Note: the PDK is modified. The flow below ran on IHP SG13G2 with a modified .lib file, in which the cells' delays, pin capacitances and power were randomly rescaled. The results are therefore not those of the original IHP SG13G2. The other PDK files (.lef, .gds, wire RC) are unchanged.

==> src/rtl/uart_tx_arbiter.sv <==
// uart_tx_arbiter: round-robin arbiter that shares one UART txd line between NUM_PORTS
// byte-stream requesters. Each granted byte goes out as an 8N1 frame, LSB first, with
// dbr clocks per bit. A new grant needs the synchronized cts to be high.
// Optional build macro UART_TX_PARITY_EN adds an even-parity bit between data and stop.
module uart_tx_arbiter #(
  parameter int unsigned NUM_PORTS  = 2,
  parameter int unsigned DATA_WIDTH = 8,
  parameter int unsigned DBR_WIDTH  = 32
) (
  input  logic                            clock10M,
  input  logic                            reset,
  input  logic [NUM_PORTS-1:0]            req_valid,
  input  logic [NUM_PORTS*DATA_WIDTH-1:0] req_data,
  output logic [NUM_PORTS-1:0]            req_ready,
  input  logic [DBR_WIDTH-1:0]            dbr,
  input  logic                            cts,
  output logic                            txd,
  output logic [$clog2(NUM_PORTS)-1:0]    grant_id,
  output logic                            busy
);

  localparam int unsigned IdW  = $clog2(NUM_PORTS);
  localparam int unsigned BitW = $clog2(DATA_WIDTH);

`ifdef UART_TX_PARITY_EN
  typedef enum logic [2:0] {StIdle, StStart, StData, StParity, StStop} state_e;
`else
  typedef enum logic [1:0] {StIdle, StStart, StData, StStop} state_e;
`endif

  state_e                  state_q, state_d;
  logic                    cts_meta_q, cts_s_q;
  logic [IdW-1:0]          ptr_q, ptr_d;
  logic [IdW-1:0]          grant_q, grant_d;
  logic [DATA_WIDTH-1:0]   shreg_q, shreg_d;
  logic [DBR_WIDTH-1:0]    period_q, period_d;
  logic [DBR_WIDTH-1:0]    cnt_q, cnt_d;
  logic [BitW-1:0]         bitcnt_q, bitcnt_d;
`ifdef UART_TX_PARITY_EN
  logic                    parity_q, parity_d;
`endif

  logic                    found_hi, found_lo, arb_found;
  logic [IdW-1:0]          win_hi, win_lo, arb_win, ptr_next;
  logic [DATA_WIDTH-1:0]   arb_data;
  logic                    bit_done;
  logic                    grant_now;

  // Two-flop synchronizer for the asynchronous cts input
  always_ff @(posedge clock10M or negedge reset) begin
    if (!reset) begin
      cts_meta_q <= 1'b0;
      cts_s_q    <= 1'b0;
    end else begin
      cts_meta_q <= cts;
      cts_s_q    <= cts_meta_q;
    end
  end

  // Round-robin pick: first valid port at or above the pointer, else first valid overall
  always_comb begin
    found_hi = 1'b0;
    found_lo = 1'b0;
    win_hi   = '0;
    win_lo   = '0;
    for (int unsigned p = 0; p < NUM_PORTS; p++) begin
      if (!found_hi && req_valid[p] && (p >= 32'(ptr_q))) begin
        found_hi = 1'b1;
        win_hi   = IdW'(p);
      end
      if (!found_lo && req_valid[p]) begin
        found_lo = 1'b1;
        win_lo   = IdW'(p);
      end
    end
    arb_found = found_hi | found_lo;
    arb_win   = found_hi ? win_hi : win_lo;
    ptr_next  = (32'(arb_win) == NUM_PORTS - 1) ? '0 : arb_win + IdW'(1);
    arb_data  = '0;
    for (int unsigned p = 0; p < NUM_PORTS; p++) begin
      if (IdW'(p) == arb_win) begin
        arb_data = req_data[p*DATA_WIDTH +: DATA_WIDTH];
      end
    end
  end

  // Handshake strobe: only from IDLE with cts_s high, purely from req_valid/pointer/state
  always_comb begin
    grant_now = (state_q == StIdle) && cts_s_q && arb_found;
    req_ready = '0;
    if (grant_now) begin
      req_ready[arb_win] = 1'b1;
    end
  end

  // Next-state and datapath updates for the frame sequencer
  always_comb begin
    state_d  = state_q;
    ptr_d    = ptr_q;
    grant_d  = grant_q;
    shreg_d  = shreg_q;
    period_d = period_q;
    cnt_d    = cnt_q;
    bitcnt_d = bitcnt_q;
`ifdef UART_TX_PARITY_EN
    parity_d = parity_q;
`endif
    bit_done = (cnt_q == period_q - DBR_WIDTH'(1));

    // Bit-period counter runs 0..period-1 in every non-idle state
    if (state_q != StIdle) begin
      cnt_d = bit_done ? '0 : cnt_q + DBR_WIDTH'(1);
    end

    unique case (state_q)
      StIdle: begin
        if (grant_now) begin
          state_d  = StStart;
          grant_d  = arb_win;
          ptr_d    = ptr_next;
          shreg_d  = arb_data;
          period_d = (dbr == '0) ? DBR_WIDTH'(1) : dbr;
          cnt_d    = '0;
          bitcnt_d = '0;
`ifdef UART_TX_PARITY_EN
          parity_d = ^arb_data;
`endif
        end
      end
      StStart: begin
        if (bit_done) begin
          state_d = StData;
        end
      end
      StData: begin
        if (bit_done) begin
          shreg_d  = shreg_q >> 1;
          bitcnt_d = bitcnt_q + BitW'(1);
          if (bitcnt_q == BitW'(DATA_WIDTH - 1)) begin
`ifdef UART_TX_PARITY_EN
            state_d = StParity;
`else
            state_d = StStop;
`endif
          end
        end
      end
`ifdef UART_TX_PARITY_EN
      StParity: begin
        if (bit_done) begin
          state_d = StStop;
        end
      end
`endif
      StStop: begin
        if (bit_done) begin
          state_d = StIdle;
        end
      end
      default: begin
        state_d = StIdle;
      end
    endcase
  end

  // State and datapath registers; reset drops any in-flight byte
  always_ff @(posedge clock10M or negedge reset) begin
    if (!reset) begin
      state_q  <= StIdle;
      ptr_q    <= '0;
      grant_q  <= '0;
      shreg_q  <= '0;
      period_q <= '0;
      cnt_q    <= '0;
      bitcnt_q <= '0;
`ifdef UART_TX_PARITY_EN
      parity_q <= 1'b0;
`endif
    end else begin
      state_q  <= state_d;
      ptr_q    <= ptr_d;
      grant_q  <= grant_d;
      shreg_q  <= shreg_d;
      period_q <= period_d;
      cnt_q    <= cnt_d;
      bitcnt_q <= bitcnt_d;
`ifdef UART_TX_PARITY_EN
      parity_q <= parity_d;
`endif
    end
  end

  // Line driver decoded from state so async reset forces txd high immediately
  always_comb begin
    txd = 1'b1;
    unique case (state_q)
      StStart:  txd = 1'b0;
      StData:   txd = shreg_q[0];
`ifdef UART_TX_PARITY_EN
      StParity: txd = parity_q;
`endif
      default:  txd = 1'b1;
    endcase
    busy     = (state_q != StIdle);
    grant_id = grant_q;
  end

endmodule

==> config.mk <==
export PLATFORM = ihp-sg13g2
export DESIGN_NAME = uart_tx_arbiter
export DESIGN_NICKNAME = d
export VERILOG_FILES = /design/src/rtl/uart_tx_arbiter.sv
export SDC_FILE = /design/constraint.sdc
export NUM_CORES = 1
export LEC_CHECK = 0
export ABC_AREA = 1
export CORE_MARGIN = 20
export CORE_UTILIZATION = 60
export CTS_CLUSTER_DIAMETER = 150
export DETAILED_ROUTE_END_ITERATION = 10
export DONT_BUFFER_PORTS = 1
export GPL_TIMING_DRIVEN = 0
export LIB_FILES = /design/modified/sg13g2_stdcell_typ_1p20V_25C.lib
export PLACE_DENSITY = 0.82
export SLEW_MARGIN = 10
export SYNTH_ARGS = -nofsm -noshare
export SYNTH_HDL_FRONTEND = slang
export SYNTH_SLANG_ARGS = --single-unit
==> constraint.sdc <==
create_clock -name clock10M -period 6 [get_ports clock10M]
set_input_delay 0.3 -clock clock10M [delete_from_list [all_inputs] [get_ports clock10M]]
set_output_delay 0.3 -clock clock10M [all_outputs]
set_load 0.03 [all_outputs]
==> ihp-sg13g2_excerpts/config.mk <==
# From ihp-sg13g2/config.mk (excerpt)
# The design's config.mk overrides what is set with ?=.
export DONT_USE_CELLS += \
sg13g2_lgcp_1 \
sg13g2_sighold \
sg13g2_slgcp_1 \
sg13g2_dfrbp_2
export IO_PLACER_V ?= Metal2
export IO_PLACER_H ?= Metal3
export MIN_ROUTING_LAYER    ?= Metal2
export MAX_ROUTING_LAYER    ?= Metal5
==> ihp-sg13g2_excerpts/tech.lef <==
# From ihp-sg13g2/lef/sg13g2_tech.lef (excerpt)
LAYER Metal2
  TYPE ROUTING ;
  DIRECTION VERTICAL ;
  PITCH 0.48 ;
  WIDTH 0.20 ;
END Metal2
LAYER Metal3
  TYPE ROUTING ;
  DIRECTION HORIZONTAL ;
  PITCH 0.42 ;
  WIDTH 0.20 ;
END Metal3
LAYER Metal4
  TYPE ROUTING ;
  DIRECTION VERTICAL ;
  PITCH 0.48 ;
  WIDTH 0.20 ;
END Metal4
LAYER Metal5
  TYPE ROUTING ;
  DIRECTION HORIZONTAL ;
  PITCH 0.42 ;
  WIDTH 0.20 ;
END Metal5
# From ihp-sg13g2/lef/sg13g2_stdcell.lef (excerpt)
SITE CoreSite
  CLASS CORE ;
  SIZE 0.48 BY 3.78 ;
END CoreSite
==> ihp-sg13g2_excerpts/setRC.tcl <==
# From ihp-sg13g2/setRC.tcl (excerpt)
# kohm/um and pF/um, for estimates until the routed wires are extracted.
set_layer_rc -layer Metal2 -resistance 2.53519E-03 -capacitance 1.69121E-04
set_layer_rc -layer Metal3 -resistance 1.54329E-03 -capacitance 1.82832E-04
set_layer_rc -layer Metal4 -resistance 6.31424E-04 -capacitance 1.66454E-04
set_layer_rc -layer Metal5 -resistance 6.84051E-04 -capacitance 8.57431E-05
set_wire_rc -signal -resistance 2.07259E-03 -capacitance 1.73072E-04
set_wire_rc -clock -resistance 2.48603E-03 -capacitance 1.44812E-04
==> ihp-sg13g2_excerpts/modified/cells.lib <==
/* modified .lib (not the original values) */
/* An excerpt, not the whole library; the values are the modified ones that the flow read. Cells:
   for some kinds of gate, the type with the most instances after synthesis of the first run. Some
   cells of the worst setup path after layout of the first run are included. Some of that path's
   arcs have their delay table, with only the index points near the path's slews and loads. The
   other tables are samples, cut to their first index points. Everything else is left out. */
/* /design/modified/sg13g2_stdcell_typ_1p20V_25C.lib (modified) */
library (sg13g2_stdcell_typ_1p20V_25C) {
  delay_model : table_lookup;
  capacitive_load_unit (1,pf);
  leakage_power_unit : "1pW";
  time_unit : "1ns";
  voltage_unit : "1V";
  nom_voltage : 1.2;
  power_lut_template (POWER_7x7ds1) {
    variable_1 : input_transition_time;
    variable_2 : total_output_net_capacitance;
  }
  lu_table_template (TIMING_DELAY_7x7ds1) {
    variable_1 : input_net_transition;
    variable_2 : total_output_net_capacitance;
  }
  power_lut_template (passive_POWER_7x1ds1) {
    variable_1 : input_transition_time;
  }
  cell (sg13g2_a21oi_1) {
    area : 9.072;
    cell_leakage_power : 87.0025;
    pin (Y) {
      direction : "output";
      function : "!((A1*A2)+B1)";
      max_capacitance : 0.3;
      timing () {
        related_pin : "A1";
        timing_sense : negative_unate;
        timing_type : combinational;
        cell_rise (TIMING_DELAY_7x7ds1) {
          index_1 ("0.0186, 0.0966");
          index_2 ("0.001, 0.0234");
          values ( \
            "0.0389355, 0.148323", \
            "0.0602977, 0.175264" \
          );
        }
      }
    }
    pin (A1) {
      direction : "input";
      capacitance : 0.0030742;
      rise_capacitance : 0.00304564;
      fall_capacitance : 0.00310276;
    }
    pin (A2) {
      direction : "input";
      capacitance : 0.00311048;
      rise_capacitance : 0.00315774;
      fall_capacitance : 0.00306322;
    }
    pin (B1) {
      direction : "input";
      capacitance : 0.00293586;
      rise_capacitance : 0.00300778;
      fall_capacitance : 0.00286395;
    }
  }
  cell (sg13g2_and4_1) {
    area : 14.5152;
    cell_leakage_power : 200.52;
    pin (X) {
      direction : "output";
      function : "(A*B*C*D)";
      max_capacitance : 0.3;
      timing () {
        related_pin : "A";
        timing_sense : positive_unate;
        timing_type : combinational;
        cell_rise (TIMING_DELAY_7x7ds1) {
          index_1 ("0.0186, 0.0966, 0.174");
          index_2 ("0.001, 0.0234");
          values ( \
            "0.150194, 0.259578", \
            "0.189895, 0.300185", \
            "0.222321, 0.333821" \
          );
        }
      }
    }
    pin (A) {
      direction : "input";
      capacitance : 0.00329398;
      rise_capacitance : 0.0032754;
      fall_capacitance : 0.00331256;
    }
    pin (B) {
      direction : "input";
      capacitance : 0.00346915;
      rise_capacitance : 0.00351706;
      fall_capacitance : 0.00342122;
    }
    pin (C) {
      direction : "input";
      capacitance : 0.00346275;
      rise_capacitance : 0.00352361;
      fall_capacitance : 0.0034019;
    }
    pin (D) {
      direction : "input";
      capacitance : 0.00347382;
      rise_capacitance : 0.00354779;
      fall_capacitance : 0.00339983;
    }
  }
  cell (sg13g2_buf_1) {
    area : 7.2576;
    cell_leakage_power : 119.142;
    pin (X) {
      direction : "output";
      function : "A";
      max_capacitance : 0.3;
      timing () {
        related_pin : "A";
        timing_sense : positive_unate;
        timing_type : combinational;
        cell_rise (TIMING_DELAY_7x7ds1) {
          index_1 ("0.0186, 0.0966");
          index_2 ("0.0234, 0.039, 0.0648");
          values ( \
            "0.0864863, 0.119168, 0.173114", \
            "0.111921, 0.144656, 0.198517" \
          );
        }
      }
    }
    pin (A) {
      direction : "input";
      capacitance : 0.00251236;
      rise_capacitance : 0.00254493;
      fall_capacitance : 0.0024798;
    }
  }
  cell (sg13g2_dfrbpq_1) {
    area : 48.9888;
    cell_leakage_power : 377.782;
    pin (Q) {
      direction : "output";
      function : "IQ";
      max_capacitance : 0.3;
      timing () {
        related_pin : "CLK";
        timing_sense : non_unate;
        timing_type : rising_edge;
        cell_fall (TIMING_DELAY_7x7ds1) {
          index_1 ("0.0186, 0.0966");
          index_2 ("0.001, 0.0234");
          values ( \
            "0.209828, 0.2844", \
            "0.260976, 0.33572" \
          );
        }
      }
    }
    pin (CLK) {
      direction : "input";
      capacitance : 0.00376676;
      rise_capacitance : 0.00403832;
      fall_capacitance : 0.00344995;
      internal_power () {
        rise_power (passive_POWER_7x1ds1) {
          index_1 ("0.0186, 0.0966");
          values ( \
            "0.00905838, 0.00874161" \
          );
        }
      }
    }
    pin (D) {
      direction : "input";
      capacitance : 0.00193068;
      rise_capacitance : 0.00191696;
      fall_capacitance : 0.00194442;
    }
    pin (RESET_B) {
      direction : "input";
      capacitance : 0.00691786;
      rise_capacitance : 0.00693136;
      fall_capacitance : 0.0069066;
    }
    ff (IQ,IQN) {
      clear : "RESET_B'";
      clocked_on : "CLK";
      next_state : "D";
    }
  }
  cell (sg13g2_inv_1) {
    area : 5.4432;
    cell_leakage_power : 80.0141;
    pin (Y) {
      direction : "output";
      function : "!(A)";
      max_capacitance : 0.3;
      timing () {
        related_pin : "A";
        timing_sense : negative_unate;
        timing_type : combinational;
        cell_rise (TIMING_DELAY_7x7ds1) {
          index_1 ("0.0186, 0.0966, 0.174");
          index_2 ("0.001, 0.0234");
          values ( \
            "0.0207703, 0.0857459", \
            "0.0402317, 0.128653", \
            "0.0499539, 0.16264" \
          );
        }
      }
    }
    pin (A) {
      direction : "input";
      capacitance : 0.00329757;
      rise_capacitance : 0.00335708;
      fall_capacitance : 0.00323807;
    }
  }
  cell (sg13g2_mux2_1) {
    area : 18.144;
    cell_leakage_power : 335.021;
    pin (X) {
      direction : "output";
      function : "(!S*A0)+(S*A1)";
      max_capacitance : 0.3;
      timing () {
        related_pin : "A0";
        timing_sense : positive_unate;
        timing_type : combinational;
        cell_rise (TIMING_DELAY_7x7ds1) {
          index_1 ("0.0186, 0.0966, 0.174");
          index_2 ("0.001, 0.0234, 0.039");
          values ( \
            "0.102647, 0.1944, 0.252074", \
            "0.148788, 0.240974, 0.298773", \
            "0.180187, 0.273533, 0.331518" \
          );
        }
      }
    }
    pin (A0) {
      direction : "input";
      capacitance : 0.00280836;
      rise_capacitance : 0.00285124;
      fall_capacitance : 0.00276546;
    }
    pin (A1) {
      direction : "input";
      capacitance : 0.00291346;
      rise_capacitance : 0.00295617;
      fall_capacitance : 0.00287074;
    }
    pin (S) {
      direction : "input";
      capacitance : 0.00510081;
      rise_capacitance : 0.00514756;
      fall_capacitance : 0.00505407;
    }
  }
  cell (sg13g2_nand2_1) {
    area : 7.2576;
    cell_leakage_power : 78.8082;
    pin (Y) {
      direction : "output";
      function : "!(A*B)";
      max_capacitance : 0.3;
      internal_power () {
        related_pin : "B";
        rise_power (POWER_7x7ds1) {
          index_1 ("0.0186, 0.0966, 0.174");
          index_2 ("0.001, 0.0234");
          values ( \
            "0.0012468, 0.0013411", \
            "0.00114929, 0.00125409", \
            "0.00122365, 0.00121467" \
          );
        }
      }
    }
    pin (A) {
      direction : "input";
      capacitance : 0.00409802;
      rise_capacitance : 0.00415725;
      fall_capacitance : 0.00403879;
    }
    pin (B) {
      direction : "input";
      capacitance : 0.00422893;
      rise_capacitance : 0.00439636;
      fall_capacitance : 0.00406148;
    }
  }
  cell (sg13g2_nand4_1) {
    area : 10.8864;
    pin (Y) {
      direction : "output";
      function : "!(A*B*C*D)";
      max_capacitance : 0.3;
      timing () {
        related_pin : "C";
        timing_sense : negative_unate;
        timing_type : combinational;
        cell_fall (TIMING_DELAY_7x7ds1) {
          index_1 ("0.0186, 0.0966");
          index_2 ("0.001, 0.0234, 0.039");
          values ( \
            "0.0696869, 0.22626, 0.334066", \
            "0.0922592, 0.25265, 0.360823" \
          );
        }
      }
    }
    pin (A) {
      direction : "input";
      capacitance : 0.00407686;
      rise_capacitance : 0.00412151;
      fall_capacitance : 0.0040322;
    }
    pin (B) {
      direction : "input";
      capacitance : 0.00427468;
      rise_capacitance : 0.00441191;
      fall_capacitance : 0.00413744;
    }
    pin (C) {
      direction : "input";
      capacitance : 0.00430128;
      rise_capacitance : 0.00445656;
      fall_capacitance : 0.004146;
    }
    pin (D) {
      direction : "input";
      capacitance : 0.00425906;
      rise_capacitance : 0.0044322;
      fall_capacitance : 0.00408594;
    }
  }
  cell (sg13g2_nor2_1) {
    area : 7.2576;
    cell_leakage_power : 71.3142;
    pin (Y) {
      direction : "output";
      function : "!(A+B)";
      max_capacitance : 0.3;
      internal_power () {
        related_pin : "B";
        rise_power (POWER_7x7ds1) {
          index_1 ("0.0186, 0.0966, 0.174");
          index_2 ("0.001, 0.0234");
          values ( \
            "0.00173909, 0.00206437", \
            "0.00167415, 0.00186717", \
            "0.00179412, 0.00184995" \
          );
        }
      }
    }
    pin (A) {
      direction : "input";
      capacitance : 0.00334475;
      rise_capacitance : 0.0033134;
      fall_capacitance : 0.0033761;
    }
    pin (B) {
      direction : "input";
      capacitance : 0.00321097;
      rise_capacitance : 0.00329205;
      fall_capacitance : 0.00312987;
    }
  }
  cell (sg13g2_nor2_2) {
    area : 10.8864;
    pin (Y) {
      direction : "output";
      function : "!(A+B)";
      max_capacitance : 0.3;
      timing () {
        related_pin : "A";
        timing_sense : negative_unate;
        timing_type : combinational;
        cell_rise (TIMING_DELAY_7x7ds1) {
          index_1 ("0.0186, 0.0966, 0.174");
          index_2 ("0.001, 0.0234, 0.039");
          values ( \
            "0.0382128, 0.103017, 0.147013", \
            "0.0608463, 0.132791, 0.177559", \
            "0.0723527, 0.155908, 0.203288" \
          );
        }
      }
    }
    pin (A) {
      direction : "input";
      capacitance : 0.00638365;
      rise_capacitance : 0.00633336;
      fall_capacitance : 0.00643394;
    }
    pin (B) {
      direction : "input";
      capacitance : 0.00616475;
      rise_capacitance : 0.00632623;
      fall_capacitance : 0.00600326;
    }
  }
  cell (sg13g2_nor3_1) {
    area : 9.072;
    pin (Y) {
      direction : "output";
      function : "!(A+B+C)";
      max_capacitance : 0.3;
      timing () {
        related_pin : "C";
        timing_sense : negative_unate;
        timing_type : combinational;
        cell_fall (TIMING_DELAY_7x7ds1) {
          index_1 ("0.0966, 0.174");
          index_2 ("0.001, 0.0234, 0.039");
          values ( \
            "0.0460007, 0.11586, 0.151007", \
            "0.058016, 0.149173, 0.190453" \
          );
        }
      }
    }
    pin (A) {
      direction : "input";
      capacitance : 0.00331208;
      rise_capacitance : 0.00326714;
      fall_capacitance : 0.003357;
    }
    pin (B) {
      direction : "input";
      capacitance : 0.00332449;
      rise_capacitance : 0.00331392;
      fall_capacitance : 0.00333507;
    }
    pin (C) {
      direction : "input";
      capacitance : 0.00318864;
      rise_capacitance : 0.0032738;
      fall_capacitance : 0.00310347;
    }
  }
  cell (sg13g2_nor3_2) {
    area : 16.3296;
    pin (Y) {
      direction : "output";
      function : "!(A+B+C)";
      max_capacitance : 0.6;
      timing () {
        related_pin : "C";
        timing_sense : negative_unate;
        timing_type : combinational;
        cell_rise (TIMING_DELAY_7x7ds1) {
          index_1 ("0.174, 0.3294");
          index_2 ("0.001, 0.0468");
          values ( \
            "0.0812774, 0.304045", \
            "0.100286, 0.361624" \
          );
        }
      }
    }
    pin (A) {
      direction : "input";
      capacitance : 0.00633566;
      rise_capacitance : 0.0062633;
      fall_capacitance : 0.00640802;
    }
    pin (B) {
      direction : "input";
      capacitance : 0.00632698;
      rise_capacitance : 0.00632517;
      fall_capacitance : 0.00632878;
    }
    pin (C) {
      direction : "input";
      capacitance : 0.00612904;
      rise_capacitance : 0.00631747;
      fall_capacitance : 0.00594059;
    }
  }
  cell (sg13g2_o21ai_1) {
    area : 9.072;
    cell_leakage_power : 120.308;
    pin (Y) {
      direction : "output";
      function : "!((A1+A2)*B1)";
      max_capacitance : 0.3;
      timing () {
        related_pin : "A1";
        timing_sense : negative_unate;
        timing_type : combinational;
        cell_rise (TIMING_DELAY_7x7ds1) {
          index_1 ("0.0186, 0.0966, 0.174");
          index_2 ("0.001, 0.0234");
          values ( \
            "0.0721888, 0.241517", \
            "0.102976, 0.276515", \
            "0.122995, 0.306466" \
          );
        }
      }
    }
    pin (A1) {
      direction : "input";
      capacitance : 0.00458531;
      rise_capacitance : 0.00471128;
      fall_capacitance : 0.00445933;
    }
    pin (A2) {
      direction : "input";
      capacitance : 0.00454322;
      rise_capacitance : 0.00479745;
      fall_capacitance : 0.00428898;
    }
    pin (B1) {
      direction : "input";
      capacitance : 0.0043651;
      rise_capacitance : 0.00448748;
      fall_capacitance : 0.00424271;
    }
  }
  cell (sg13g2_xnor2_1) {
    area : 14.5152;
    cell_leakage_power : 165.552;
    pin (Y) {
      direction : "output";
      function : "!(A^B)";
      max_capacitance : 0.3;
      timing () {
        related_pin : "A";
        timing_sense : non_unate;
        timing_type : combinational;
        cell_rise (TIMING_DELAY_7x7ds1) {
          index_1 ("0.0186, 0.0966, 0.174");
          index_2 ("0.001, 0.0234, 0.039");
          values ( \
            "0.0674512, 0.231155, 0.34267", \
            "0.101603, 0.271043, 0.38301", \
            "0.122819, 0.305495, 0.418429" \
          );
        }
      }
    }
    pin (A) {
      direction : "input";
      capacitance : 0.00562179;
      rise_capacitance : 0.00565498;
      fall_capacitance : 0.0055886;
    }
    pin (B) {
      direction : "input";
      capacitance : 0.00508831;
      rise_capacitance : 0.00510961;
      fall_capacitance : 0.00506701;
    }
  }
}
Results with the modified .lib:
**Word-level counts from Yosys, hierarchy flattened**

Cells that the tools add are included.
Widths: inputs -> output; s select.

- Flip-flop bits (word level): 81
- Bits of input ports: 53
- Word-level logic and storage cells: 72

- $lt $le $gt $ge: 3
- Reduce and logical (&&, ||, !) cells: 15
- Bitwise gates (word level): 1
- Muxes and demuxes: 30
- Equal/unequal tests: 10
- Add/sub/neg operators: 4

Operator list:

| kind | number |
|---|---|
| $mux 32 | 5 |
| $add 32x1->32 const B | 1 |
| $eq 32x32->1 | 1 |
| $logic_not 32->1 | 1 |
| $sub 32x1->32 const B | 1 |
| $mux 8 | 3 |
| $pmux 8 s2 | 1 |
| $mux 2 | 6 |
| $ne 2x2->1 const B | 5 |
| $mux 1 | 9 |
| $pmux 2 s4 | 1 |
| $logic_and 1x1->1 | 6 |
| $mux 3 | 2 |
| $pmux 3 s2 | 1 |
| $reduce_and 5->1 | 1 |
| $eq 2x2->1 const B | 2 |
| $reduce_bool 2->1 | 2 |
| $add 3x1->3 const B | 1 |
| $eq 3x3->1 const B | 1 |
| $reduce_and 3->1 | 1 |
| $eq 2x1->1 const B | 1 |
| $logic_not 1->1 | 2 |
| $logic_not 2->1 | 1 |
| $lt 1x2->1 const B | 1 |
| 7 further kinds | 7 |

**Logic depth before layout (Yosys ltp)**

Gate-level depths: netlist of the first run.

- Word-level depth: 12
- Gate-level depth with buffers: 29
- Depth with buffers taken out: 29

**Worst setup path before layout of the first run**

Ideal clock, no wire load.

- Kind: register to register
- From: reg period_q[1]
- To: reg bitcnt_q[2]
- Path buffers: 1
- Arrival time: 2.879 ns
- Required time: 5.824 ns
- Cell stages (with the launch flop): 23
- Period minus slack after synthesis: 3.055 ns
- Library setup time: 0.176 ns
- Slack: 2.945 ns
- Cell sequence: dfrbpq_1 > nor2_2 > nand4_1 > nor3_2 > nand4_1 > nor3_2 > nand4_1 > nor3_2 > nand3_1 > nor3_2 > nand3_1 > nor3_2 > nand3_1 > nor3_2 > nand3_1 > nand2_2 > nand2_2 > nand2_2 > nand4_1 > nand2_2 > buf_8 > nand2_1 > o21ai_1

- Cells in the longest elaborated chain, start to end: 4

RTL lines:

| element | RTL line | source |
|---|---|---|
| start, declared | 36 | `logic [DBR_WIDTH-1:0] period_q, period_d;` |
| start signal, assigned | 184 | `period_q <= period_d;` |
| $sub 32x1->32 | 108 | `bit_done = (cnt_q == period_q - DBR_WIDTH'(1));` |
| $eq 32x32->1 | 108 |  |
| $ne 2x2->1 (no line) | n/a |  |
| $reduce_and 3->1 (no line) | n/a |  |
| end signal, assigned | 186 | `bitcnt_q <= bitcnt_d;` |
| end, declared | 38 | `logic [BitW-1:0] bitcnt_q, bitcnt_d;` |

No other way between the ends.
A chain may end at the register's enable or synchronous reset.

**Worst setup path in the final report of the first run**

- From: reg period_q[1]
- To: reg cnt_q[25]

- Cells in the longest elaborated chain, start to end: 6

RTL lines:

| element | RTL line | source |
|---|---|---|
| $sub 32x1->32 * | 108 |  |
| $eq 32x32->1 * | 108 |  |
| $mux 32 * | 112 | `cnt_d = bit_done ? '0 : cnt_q + DBR_WIDTH'(1);` |
| $mux 32 * | 111 | `if (state_q != StIdle) begin` |
| $mux 32 | 117 | `if (grant_now) begin` |
| $mux 32 * | 115 | `unique case (state_q)` |
| via cnt_d[25] | 37 | `logic [DBR_WIDTH-1:0] cnt_q, cnt_d;` |
| end signal, assigned | 185 | `cnt_q <= cnt_d;` |
| end, declared | 37 |  |

Mark *: on every way through the listed nets, which the timed path passes. The rest lies on a longest branch.

**The excerpt's cells in the synthesized netlist of the first run**

Cells by type:

| cell | number | total area (sq um) |
|---|---|---|
| nand2_1 | 140 | 1016.1 |
| nor2_1 | 110 | 798.3 |
| inv_1 | 89 | 484.4 |
| dfrbpq_1 | 81 | 3968.1 |
| a21oi_1 | 68 | 616.9 |
| nor3_1 | 38 | 344.7 |
| nand4_1 | 17 | 185.1 |
| xnor2_1 | 16 | 232.2 |
| buf_1 | 14 | 101.6 |
| nor3_2 | 9 | 147.0 |
| o21ai_1 | 6 | 54.4 |
| mux2_1 | 2 | 36.3 |
| and4_1 | 1 | 14.5 |
| nor2_2 | 1 | 10.9 |
| other types (14) | 108 | 1068.6 |
| all cells | 700 | 9079.2 |

**Cell delays on the worst setup path of the routed design of the first run**

With extracted wires. A load is pins plus wire; the timer also models wire resistance, so a delay can differ from the table's value at that load.

- Kind: register to register
- Clock arrival at the launching flip-flop: 0.2503 ns

Arc by arc:

| cell | timing arc | transitions | wire delay to the input (ns) | slew at the input (ns) | load (pF) | arc delay (ns) |
|---|---|---|---|---|---|---|
| dfrbpq_1 | CLK to Q | rise to fall | 0.0000 | 0.0267 | 0.0233 | 0.2893 |
| nor2_2 | A to Y | fall to rise | 0.0003 | 0.1054 | 0.0150 | 0.1080 |
| nand4_1 | A to Y | rise to fall | 0.0001 | 0.0809 | 0.0245 | 0.2389 |
| nor3_2 | C to Y | fall to rise | 0.0004 | 0.2565 | 0.0169 | 0.1757 |
| nand4_1 | A to Y | rise to fall | 0.0002 | 0.1596 | 0.0258 | 0.2774 |
| nor3_2 | C to Y | fall to rise | 0.0006 | 0.2730 | 0.0148 | 0.1675 |
| nand4_1 | A to Y | rise to fall | 0.0003 | 0.1500 | 0.0234 | 0.2574 |
| nor3_2 | C to Y | fall to rise | 0.0002 | 0.2508 | 0.0152 | 0.1658 |
| nand3_1 | A to Y | rise to fall | 0.0002 | 0.1498 | 0.0223 | 0.2052 |
| nor3_2 | C to Y | fall to rise | 0.0004 | 0.1909 | 0.0061 | 0.1085 |
| nand3_1 | A to Y | rise to fall | 0.0001 | 0.0952 | 0.0355 | 0.2539 |
| nor3_2 | C to Y | fall to rise | 0.0004 | 0.2690 | 0.0071 | 0.1255 |
| nand3_1 | A to Y | rise to fall | 0.0001 | 0.1102 | 0.0320 | 0.2416 |
| nor3_2 | C to Y | fall to rise | 0.0004 | 0.2460 | 0.0205 | 0.1924 |
| nand3_1 | A to Y | rise to fall | 0.0002 | 0.1783 | 0.0188 | 0.1934 |
| nand2_2 | A to Y | fall to rise | 0.0002 | 0.1712 | 0.0135 | 0.0693 |
| nand2_2 | A to Y | rise to fall | 0.0000 | 0.0544 | 0.0087 | 0.0491 |
| nand2_2 | A to Y | fall to rise | 0.0001 | 0.0376 | 0.0100 | 0.0344 |
| nand4_1 | C to Y | rise to fall | 0.0001 | 0.0400 | 0.0106 | 0.1431 |
| nand2_2 | A to Y | fall to rise | 0.0001 | 0.1524 | 0.0400 | 0.1203 |
| buf_2 | A to X | rise to rise | 0.0010 | 0.1044 | 0.0158 | 0.0891 |
| buf_1 | A to X | rise to rise | 0.0001 | 0.0338 | 0.0466 | 0.1395 |
| nor3_1 | C to Y | rise to fall | 0.0011 | 0.1458 | 0.0033 | 0.0623 |

- Arrival time: 3.9644 ns
- Required time: 6.0840 ns
- Slack: 2.1196 ns

Results with the modified .lib:
==> metrics.md, run 1 <==
| Metric | Value |
|---|---|
| Status | `finished with violations` |
| Violated checks | `fanout limit` |
| Final wirelength | `17,100 um` |
| Slew Viols, Final | `0` |
| WHS Endpoint | `cts_meta_q` |
| Worst Skew | `2.61 ps` |
| Clk buf depth | `2` |
| DP Wirelength | `13,500 um` |
| H-tree Lvls | `4` |
| Drt initial violations | `292` |
| Endpoints failing setup | `0` |
| Via count | `4,680` |
| Die height | `163 um` |
| Setup Fix Bufs, Post-CTS | `0` |
| Chip width | `163 um` |
| Ports | `58` |
| R2R depth | `22` |
| Via/cell ratio | `6.27` |
| Initial Utilization | `63.3%` |
| First-pass GRT wire length | `28,100 um` |
| Unrepaired setup endpoints after global routing | `no` |
| Max-slew headroom | `82.4%` |
| Number of antenna violations at the first check in global routing | `0` |
| Largest net degree at the start of global routing | `82` |
| DR pass1 iterations | `4` |
| Cell count after placement | `715` |
| TritonCTS Buffers | `17` |
| Max IR drop VDD | `2930 uV` |
| Hold_sp | `cts` |
| Worst r2r dst | `cnt_q[25]` |
| Hold Crit Class | `in -> reg` |
| Synth cell types | `28` |
| Avg WL per Cell | `22.9 um` |
| Pwr dens | `175 mW/mm^2` |
| Startpoint Class | `flop` |
| Setup TNS Final | `0 ps` |
| R2r startpoint | `period_q[1]` |
| CTS clock-pin slew for the worst setup and hold paths | `30 ps` |
| Period utilization | `64.7%` |
| CTS tree | `built` |
| Synth Register Bits | `81` |
| Clk sinks | `81` |
| Warnings from Yosys | `1` |
| Hold depth | `0` |
| Final Power | `1.71 mW` |
| Critical Path AT | `3960 ps` |
| Routability cong. | `0.570` |
| Area grow syn2layout | `7.91%` |
| R2R setup slack | `2120 ps` |
| Grt ovf | `0` |
| Finished Layout Cells | `747` |
| # Taps | `0` |
| WP data required | `6080 ps` |
| GR Util All Layers | `9.11%` |
| Hold WS | `86.3 ps` |
| Worst-margin pin slew | `442 ps` |
| Clock Latency Late Sink | `250 ps` |
| CP Capture Type | `flop` |
| Crit Path Max Fanout | `8` |
| Achievable Freq | `258 MHz` |
| Leakage Power | `376 nW` |
| Die ar. | `0.0266 mm^2` |
| Mapped cell area | `0.00908 mm^2` |
| Sequential-to-total area share from yosys stat | `43.7%` |
| Final Critical Period | `3880 ps` |
| Max-Cap Viols | `0` |
| Max-fanout violation count | `1` |
| Final hold violations | `0` |
| Core Area | `0.0143 mm^2` |
| Avg Inst Size Synth | `13.0 um^2` |
| Commonest non-fill, non-tap cell in the layout | `nand2_1` |
| Mapped Cells | `700` |
| Share of cells above drive strength 1 | `7.10%` |
| Cts hold-fix bufs | `0` |
| Post-Layout Inst Area | `0.00980 mm^2` |
| CTS resizes | `0` |
| Row cnt | `31` |
| Routed Antenna Nets | `0` |
| Dpl cell area | `0.00919 mm^2` |
| Vias in the first global route | `4,629` |
| Worst Setup SP | `period_q[1]` |
| Post-Syn Nets | `753` |
| Ant. Diodes | `0` |
| CTS root buffer | `buf_4` |
| Number of remaining DRC errors | `0` |
| Kind of critical path | `reg -> reg` |
| Nets | `787` |
| Port Buffers | `0` |
| Most frequent cells in the layout | `140 x nand2_1, 110 x nor2_1, 89 x inv_1` |
cell families (layout without fill, tap and decap cells):
kind of cell    count (synthesis)  after routing  share of synthesized area, %
mux                             2              2                         0.400
simple gates                  411            411                          37.6
buf+inv                       108            155                          7.17
xor+xnor                       18             18                          2.88
compound gates                 80             80                          8.23
flops                          81             81                          43.7
sequential cells by signal (all words and copies together), names as in the netlist:
| signal | flops |
|---|---|
| cnt_q | 32 |
| period_q | 32 |
| cts_meta_q | 1 |
| state_q | 2 |
| bitcnt_q | 3 |
| grant_id | 1 |
| cts_s_q | 1 |
| ptr_q | 1 |
| shreg_q | 8 |
metal layers:
| layer | wire [um] | part of all wire (%) | vias up | GRT usage, % |
|---|---|---|---|---|
| Metal1 | - | - | 2431 | - |
| Metal2 | 8720 | 51 | 2106 | 23.2 |
| Metal3 | 7650 | 45 | 141 | 14.1 |
| Metal4 | 746 | 4.4 | 2 | 0.155 |
| Metal5 | 15 | 0.088 | - | 0 |
synth_stat cells (all sizes together):
cell / number / area [um^2]
a21o: 2 / 25.4
a21oi: 69 / 631
a221oi: 1 / 14.5
a22oi: 2 / 21.7
and4: 1 / 14.5
buf: 19 / 167
dfrbpq: 81 / 3970
inv: 89 / 484
mux2: 2 / 36.3
nand2: 145 / 1070
nand2b: 6 / 54.4
nand3: 57 / 517
nand3b: 2 / 25.4
nand4: 17 / 185
nor2: 111 / 809
nor2b: 14 / 127
nor3: 47 / 492
nor4: 11 / 120
o21ai: 6 / 54.4
xnor2: 16 / 232
xor2: 2 / 29.0
how the worst max path moves through the flow:
stage                  endpoint  slack [ps]  cells after the start
global placement      cnt_q[23]        2470                     21
CTS                   cnt_q[25]        2170                     22
detailed placement    cnt_q[25]        2180                     22
floorplan           bitcnt_q[2]        2940                     22
global route          cnt_q[26]        1780                     21
finish                cnt_q[25]        2120                     22
critical path, cell delays in order (launching register included):
cell	delay (ps)
dfrbpq_1	290
nor2_2	110
nand4_1	240
nor3_2	180
nand4_1	280
nor3_2	170
nand4_1	260
nor3_2	170
nand3_1	210
nor3_2	110
nand3_1	250
nor3_2	130
nand3_1	240
nor3_2	190
nand3_1	190
nand2_2	70
nand2_2	50
nand2_2	30
nand4_1	140
nand2_2	120
buf_2	90
buf_1	140
nor3_1	60
where the power goes:
group | switching (mW) | internal, mW
registers | 0.0945 | 0.784
clock network | 0.180 | 0.217
logic | 0.319 | 0.118
total | 0.593 | 1.12
stage by stage:
stage	setup slack, ps	util, %
detailed placement	2180	64.1
global route	1780	68.3
floorplan	2940	-
finish	2120	68.3
CTS	2170	68.3
global placement	2470	63.3
cell type report:
class,instances,area [um^2]
multi-input combinational,511,4460
buffer,19,167
inverter,89,484
clock buffer,32,610
timing repair buffer,15,109
sequential,81,3970
fill,723,4550
No activity file was read; power rests on OpenSTA's default activity.
==> run 2: changes to the inputs <==
==> constraint.sdc (replaced) <==
create_clock -name clock10M -period 3.68 [get_ports clock10M]
set_input_delay 0.184 -clock clock10M [delete_from_list [all_inputs] [get_ports clock10M]]
set_output_delay 0.184 -clock clock10M [all_outputs]
set_load 0.03 [all_outputs]
Results with the modified .lib:
==> metrics.md, run 2 (synthesis results as in run 1) <==
| Metric | Value |
|---|---|
| Clk buf depth | `2` |
| Worst path cell trace | `nor2_2, nand4_1, buf_2, nor3_2, nand4_1, nor3_2, nand4_1, buf_2, nor3_2, nand4_1, nor3_2, nand4_1, nor3_2, nand3_1, nand2_1, a21oi_1, nor3_1, nand4_1, nand2_2, buf_2, buf_1, nor3_1` |
| CTS root buffer | `buf_4` |
| Row cnt | `31` |
| Startpoint Class | `flop` |
| Area grow syn2layout | `9.73%` |
| Max IR drop VDD | `9640 uV` |
| Clk sinks | `81` |
| Largest stage delay, worst path | `290 ps` |
| Final hold violations | `0` |
| Setup TNS Final | `0 ps` |
| DR WL Metal4 | `816 um` |
| Worst Skew | `3.99 ps` |
| H-tree Lvls | `4` |
| Number of antenna violations at the first check in global routing | `0` |
| WP data required | `3760 ps` |
| Worst r2r dst | `cnt_q[25]` |
| Port Buffers | `0` |
| R2R setup slack | `220 ps` |
| Chip width | `163 um` |
| Die ar. | `0.0266 mm^2` |
| GR Util All Layers | `9.17%` |
| Via/cell ratio | `6.22` |
| WHS Endpoint | `period_q[26]` |
| Leakage Power | `364 nW` |
| Period utilization | `93.9%` |
| DP Wirelength | `13,500 um` |
| Final Critical Period | `3460 ps` |
| Ant. Diodes | `0` |
| Ports | `58` |
| Initial Utilization | `63.3%` |
| Max-slew headroom | `82.4%` |
| TritonCTS Buffers | `17` |
| Number of remaining DRC errors | `0` |
| Drt initial violations | `326` |
| Avg WL per Cell | `23.0 um` |
| Top Registers | `cnt_q (32), period_q (32), shreg_q (8)` |
| Nets | `802` |
| Share of cells above drive strength 1 | `8.27%` |
| Metal3 WL | `7820 um` |
| CTS tree | `built` |
| Achievable Freq | `289 MHz` |
| Hold_sp | `dbr[26]` |
| R2r startpoint | `period_q[1]` |
| Final wirelength | `17,500 um` |
| Grt ovf | `0` |
| Violated checks | `fanout limit` |
| Routability cong. | `0.570` |
| DR pass1 iterations | `4` |
| Most frequent CP cell | `nand4_1` |
| Post-Layout Inst Area | `0.00996 mm^2` |
| Kind of critical path | `reg -> reg` |
| Vias in the first global route | `4,630` |
| Status | `finished with violations` |
| Via count | `4,742` |
| Dpl cell area | `0.00919 mm^2` |
| Largest net degree at the start of global routing | `82` |
| Crit-path slowest cell | `dfrbpq_1` |
| # Taps | `0` |
| Endpoints failing setup | `0` |
| Most frequent cells in the layout | `140 x nand2_1, 108 x nor2_1, 88 x inv_1` |
| Die height | `163 um` |
| Crit Path Max Fanout | `8` |
| First-pass GRT wire length | `28,200 um` |
| Clock Latency Late Sink | `250 ps` |
| R2R depth | `22` |
| Commonest non-fill, non-tap cell in the layout | `nand2_1` |
| Metal2 Wirelength | `8880 um` |
| Hold depth | `2` |
| Pwr dens | `281 mW/mm^2` |
| CTS clock-pin slew for the worst setup and hold paths | `30 ps` |
| CP Capture Type | `flop` |
| Worst-margin pin slew | `440 ps` |
| Slew Viols, Final | `0` |
| Max-Cap Viols | `0` |
| Routed Antenna Nets | `0` |
| Critical Path AT | `3540 ps` |
| Hold WS | `52.8 ps` |
| Max-fanout violation count | `1` |
| Core Area | `0.0143 mm^2` |
| Hold Crit Class | `in -> reg` |
[run 2: worst max-delay path, delay by kind of cell, from the launching register on]
family,cells,cell delay [ps]
AO/OA/AOI/OAI,1,60
flip-flops,1,290
buffers and inverters,4,400
AND/OR/NAND/NOR,17,2530
[run 2: metrics by stage]
stage / setup WS (ps) / power [mW] / cells / util, %
floorplan: 625 / 1.96 / 700 / -
global placement: 145 / 2.07 / 700 / 63.3
detailed placement: -139 / 2.14 / 715 / 64.1
CTS: 6.53 / 2.80 / 752 / 68.7
global route: -15.6 / 2.95 / 762 / 69.5
finish: 224 / 2.80 / 762 / 69.5
[run 2: what timing repair did]
action / CTS / global route
pin swaps: 2 / 5
gates resized for setup: 1 / 4
endpoints found under the hold margin: 1 / 0
setup buffers: 4 / 10
hold buffers: 1 / 0
endpoints found under the setup margin: 33 / 45
[run 2: layer usage]
metal	global-route usage (%)	vias up	part of all wire (%)
Metal1	-	2462	-
Metal2	23.6	2144	51
Metal3	14.2	136	45
Metal4	0.0346	0	4.7
Metal5	0	-	0
[run 2: worst max-delay path by stage]
stage,startpoint,end,slack (ps)
floorplan,period_q[1],bitcnt_q[2],620
global placement,period_q[1],cnt_q[23],150
detailed placement,period_q[1],cnt_q[25],-140
CTS,period_q[1],cnt_q[25],7
global route,period_q[1],bitcnt_q[2],-20
finish,period_q[1],cnt_q[25],220
[run 2: cell type report]
class,count,area (um^2)
sequential,81,3970
multi-input combinational,511,4490
inverter,89,486
clock buffer,32,610
timing repair buffer,30,247
fill,712,4380
buffer,19,167
[run 2: power breakdown]
part           internal, mW  switching [mW]
clock network         0.354           0.294
registers              1.28           0.155
logic                 0.194           0.523
==> run 3: changes to the inputs <==
--- a/config.mk
+++ b/config.mk
@@ -6,14 +6,16 @@
 export NUM_CORES = 1
 export LEC_CHECK = 0
 export ABC_AREA = 1
+export CELL_PAD_IN_SITES_DETAIL_PLACEMENT = 1
+export CELL_PAD_IN_SITES_GLOBAL_PLACEMENT = 2
 export CORE_MARGIN = 20
-export CORE_UTILIZATION = 60
+export CORE_UTILIZATION = 39
 export CTS_CLUSTER_DIAMETER = 150
 export DETAILED_ROUTE_END_ITERATION = 10
 export DONT_BUFFER_PORTS = 1
 export GPL_TIMING_DRIVEN = 0
 export LIB_FILES = /design/modified/sg13g2_stdcell_typ_1p20V_25C.lib
-export PLACE_DENSITY = 0.82
+export PLACE_DENSITY = 0.85
 export SLEW_MARGIN = 10
 export SYNTH_ARGS = -nofsm -noshare
 export SYNTH_HDL_FRONTEND = slang
Results with the modified .lib:
==> metrics.md, run 3 (synthesis results as in run 1) <==
| Metric | Value |
|---|---|
| Worst Skew | `19.8 ps` |
| Max-fanout violation count | `1` |
| CTS clock-pin slew for the worst setup and hold paths | `20 ps` |
| Worst Path Buf+Inv | `6` |
| Post-Layout Inst Area | `0.0104 mm^2` |
| Slew Viols, Final | `0` |
| WP data required | `3720 ps` |
| Grt ovf | `0` |
| Worst-margin pin slew | `412 ps` |
| Final core occ | `46.2%` |
| Max-slew headroom | `83.6%` |
| Final Critical Period | `3410 ps` |
| Clk buf depth | `2` |
| Die ar. | `0.0371 mm^2` |
| CP top delay family | `simple AND/OR/NAND/NOR gates` |
| Via/cell ratio | `6.00` |
| GR Util All Layers | `7.49%` |
| Initial Utilization | `40.5%` |
| Largest stage delay, worst path | `290 ps` |
| Nets | `808` |
| Startpoint Class | `flop` |
| Clock Latency Late Sink | `240 ps` |
| Crit Path Max Fanout | `8` |
| Port Buffers | `0` |
| H-tree Lvls | `4` |
| Grt Metal4 use | `0%` |
| CTS root buffer | `buf_8` |
| DR pass1 iterations | `4` |
| CTS tree | `built` |
| Area grow syn2layout | `14.2%` |
| Ant. Diodes | `0` |
| Dpl cell area | `0.00918 mm^2` |
| TritonCTS Buffers | `17` |
| Kind of critical path | `reg -> reg` |
| Final hold violations | `0` |
| Hold Crit Class | `in -> reg` |
| Violated checks | `fanout limit` |
| Crit-path slowest cell | `dfrbpq_1` |
| R2R setup slack | `270 ps` |
| Leakage Power | `872 nW` |
| Final wirelength | `20,300 um` |
| Die height | `193 um` |
| Share of cells above drive strength 1 | `8.85%` |
| CP Capture Type | `flop` |
| Most frequent cells in the layout | `140 x nand2_1, 108 x nor2_1, 88 x inv_1` |
| Core Area | `0.0224 mm^2` |
| Vias in the first global route | `4,824` |
| Period utilization | `92.6%` |
| Top Registers | `cnt_q (32), period_q (32), shreg_q (8)` |
| Metal3 usage | `11.9%` |
| Via count | `4,610` |
| Status | `finished with violations` |
| Critical Path AT | `3440 ps` |
| Max-Cap Viols | `0` |
| Drt initial violations | `182` |
| Row cnt | `39` |
| Avg WL per Cell | `26.4 um` |
| Final Power | `3.12 mW` |
| DP Wirelength | `15,400 um` |
| Chip width | `193 um` |
| Fill count | `1,622` |
| Number of antenna violations at the first check in global routing | `0` |
| # Taps | `0` |
| Ports | `58` |
| Pwr dens | `301 mW/mm^2` |
| Largest net degree at the start of global routing | `82` |
| Commonest non-fill, non-tap cell in the layout | `nand2_1` |
| Unrepaired setup endpoints after global routing | `yes` |
| Gr busiest metal | `Metal2` |
| Max IR drop VDD | `4670 uV` |
| First-pass GRT wire length | `31,600 um` |
| Number of remaining DRC errors | `0` |
| Clk sinks | `81` |
| Metal2 Usage GRT | `18.9%` |
| Endpoints failing setup | `0` |
| Routability cong. | `0.564` |
| Achievable Freq | `294 MHz` |
| Routed Antenna Nets | `0` |
-- run 3: changes by cell type in the layout (fill, tap and decap cells not counted), sizes merged --
cell,before,now
buf,80,86
-- run 3: layout make-up --
class                   count  area [um^2]  area share (%)
inverters                  89          486            4.69
flip-flops and latches     81         3970            38.3
repair buffers             36          292            2.82
clock buffers              32          967            9.32
multi-input cells         511         4490            43.3
plain buffers              19          167            1.61
-- run 3: layer usage --
layer | share of wire, % | up-vias | wire length (um)
Metal1 | - | 2462 | -
Metal2 | 56 | 2099 | 11300
Metal4 | 1.2 | 2 | 239
Metal3 | 43 | 47 | 8780
Metal5 | 0.074 | - | 15
-- run 3: report_power, final --
part	total [mW]	internal, mW	switching [mW]
logic	0.724	0.194	0.530
clock network	0.957	0.595	0.361
registers	1.44	1.28	0.158
-- run 3: per-stage QoR --
| step | hold WS (ps) | setup WS (ps) | setup TNS, ps | cells |
|---|---|---|---|---|
| floorplan | 228 | 625 | 0 | 700 |
| global placement | 228 | -30.1 | -244 | 700 |
| detailed placement | 228 | -260 | -8110 | 714 |
| CTS | 60.3 | 22.8 | 0 | 754 |
| global route | 27.1 | -51.9 | -394 | 768 |
| finish | 76.6 | 274 | 0 | 768 |
-- run 3: timing repair --
action                     4_1_cts  5_1_grt
resized for setup                2        4
pin swaps                        5        4
hold endpoints to repair         1        0
setup endpoints to repair       45       45
gates cloned                     0        0
setup buffers                    7       13
hold buffers                     1        0
-- run 3: final timing paths --
kind,endpoint,from,cells past startpoint
worst max-delay path,shreg_q[0],period_q[1],26
max in group asynchronous,period_q[6],reset,0
min in group asynchronous,cnt_q[24],reset,0
worst min-delay path,period_q[10],dbr[10],2
worst min register to register,cts_s_q,cts_meta_q,0
worst max register to register,shreg_q[0],period_q[1],26
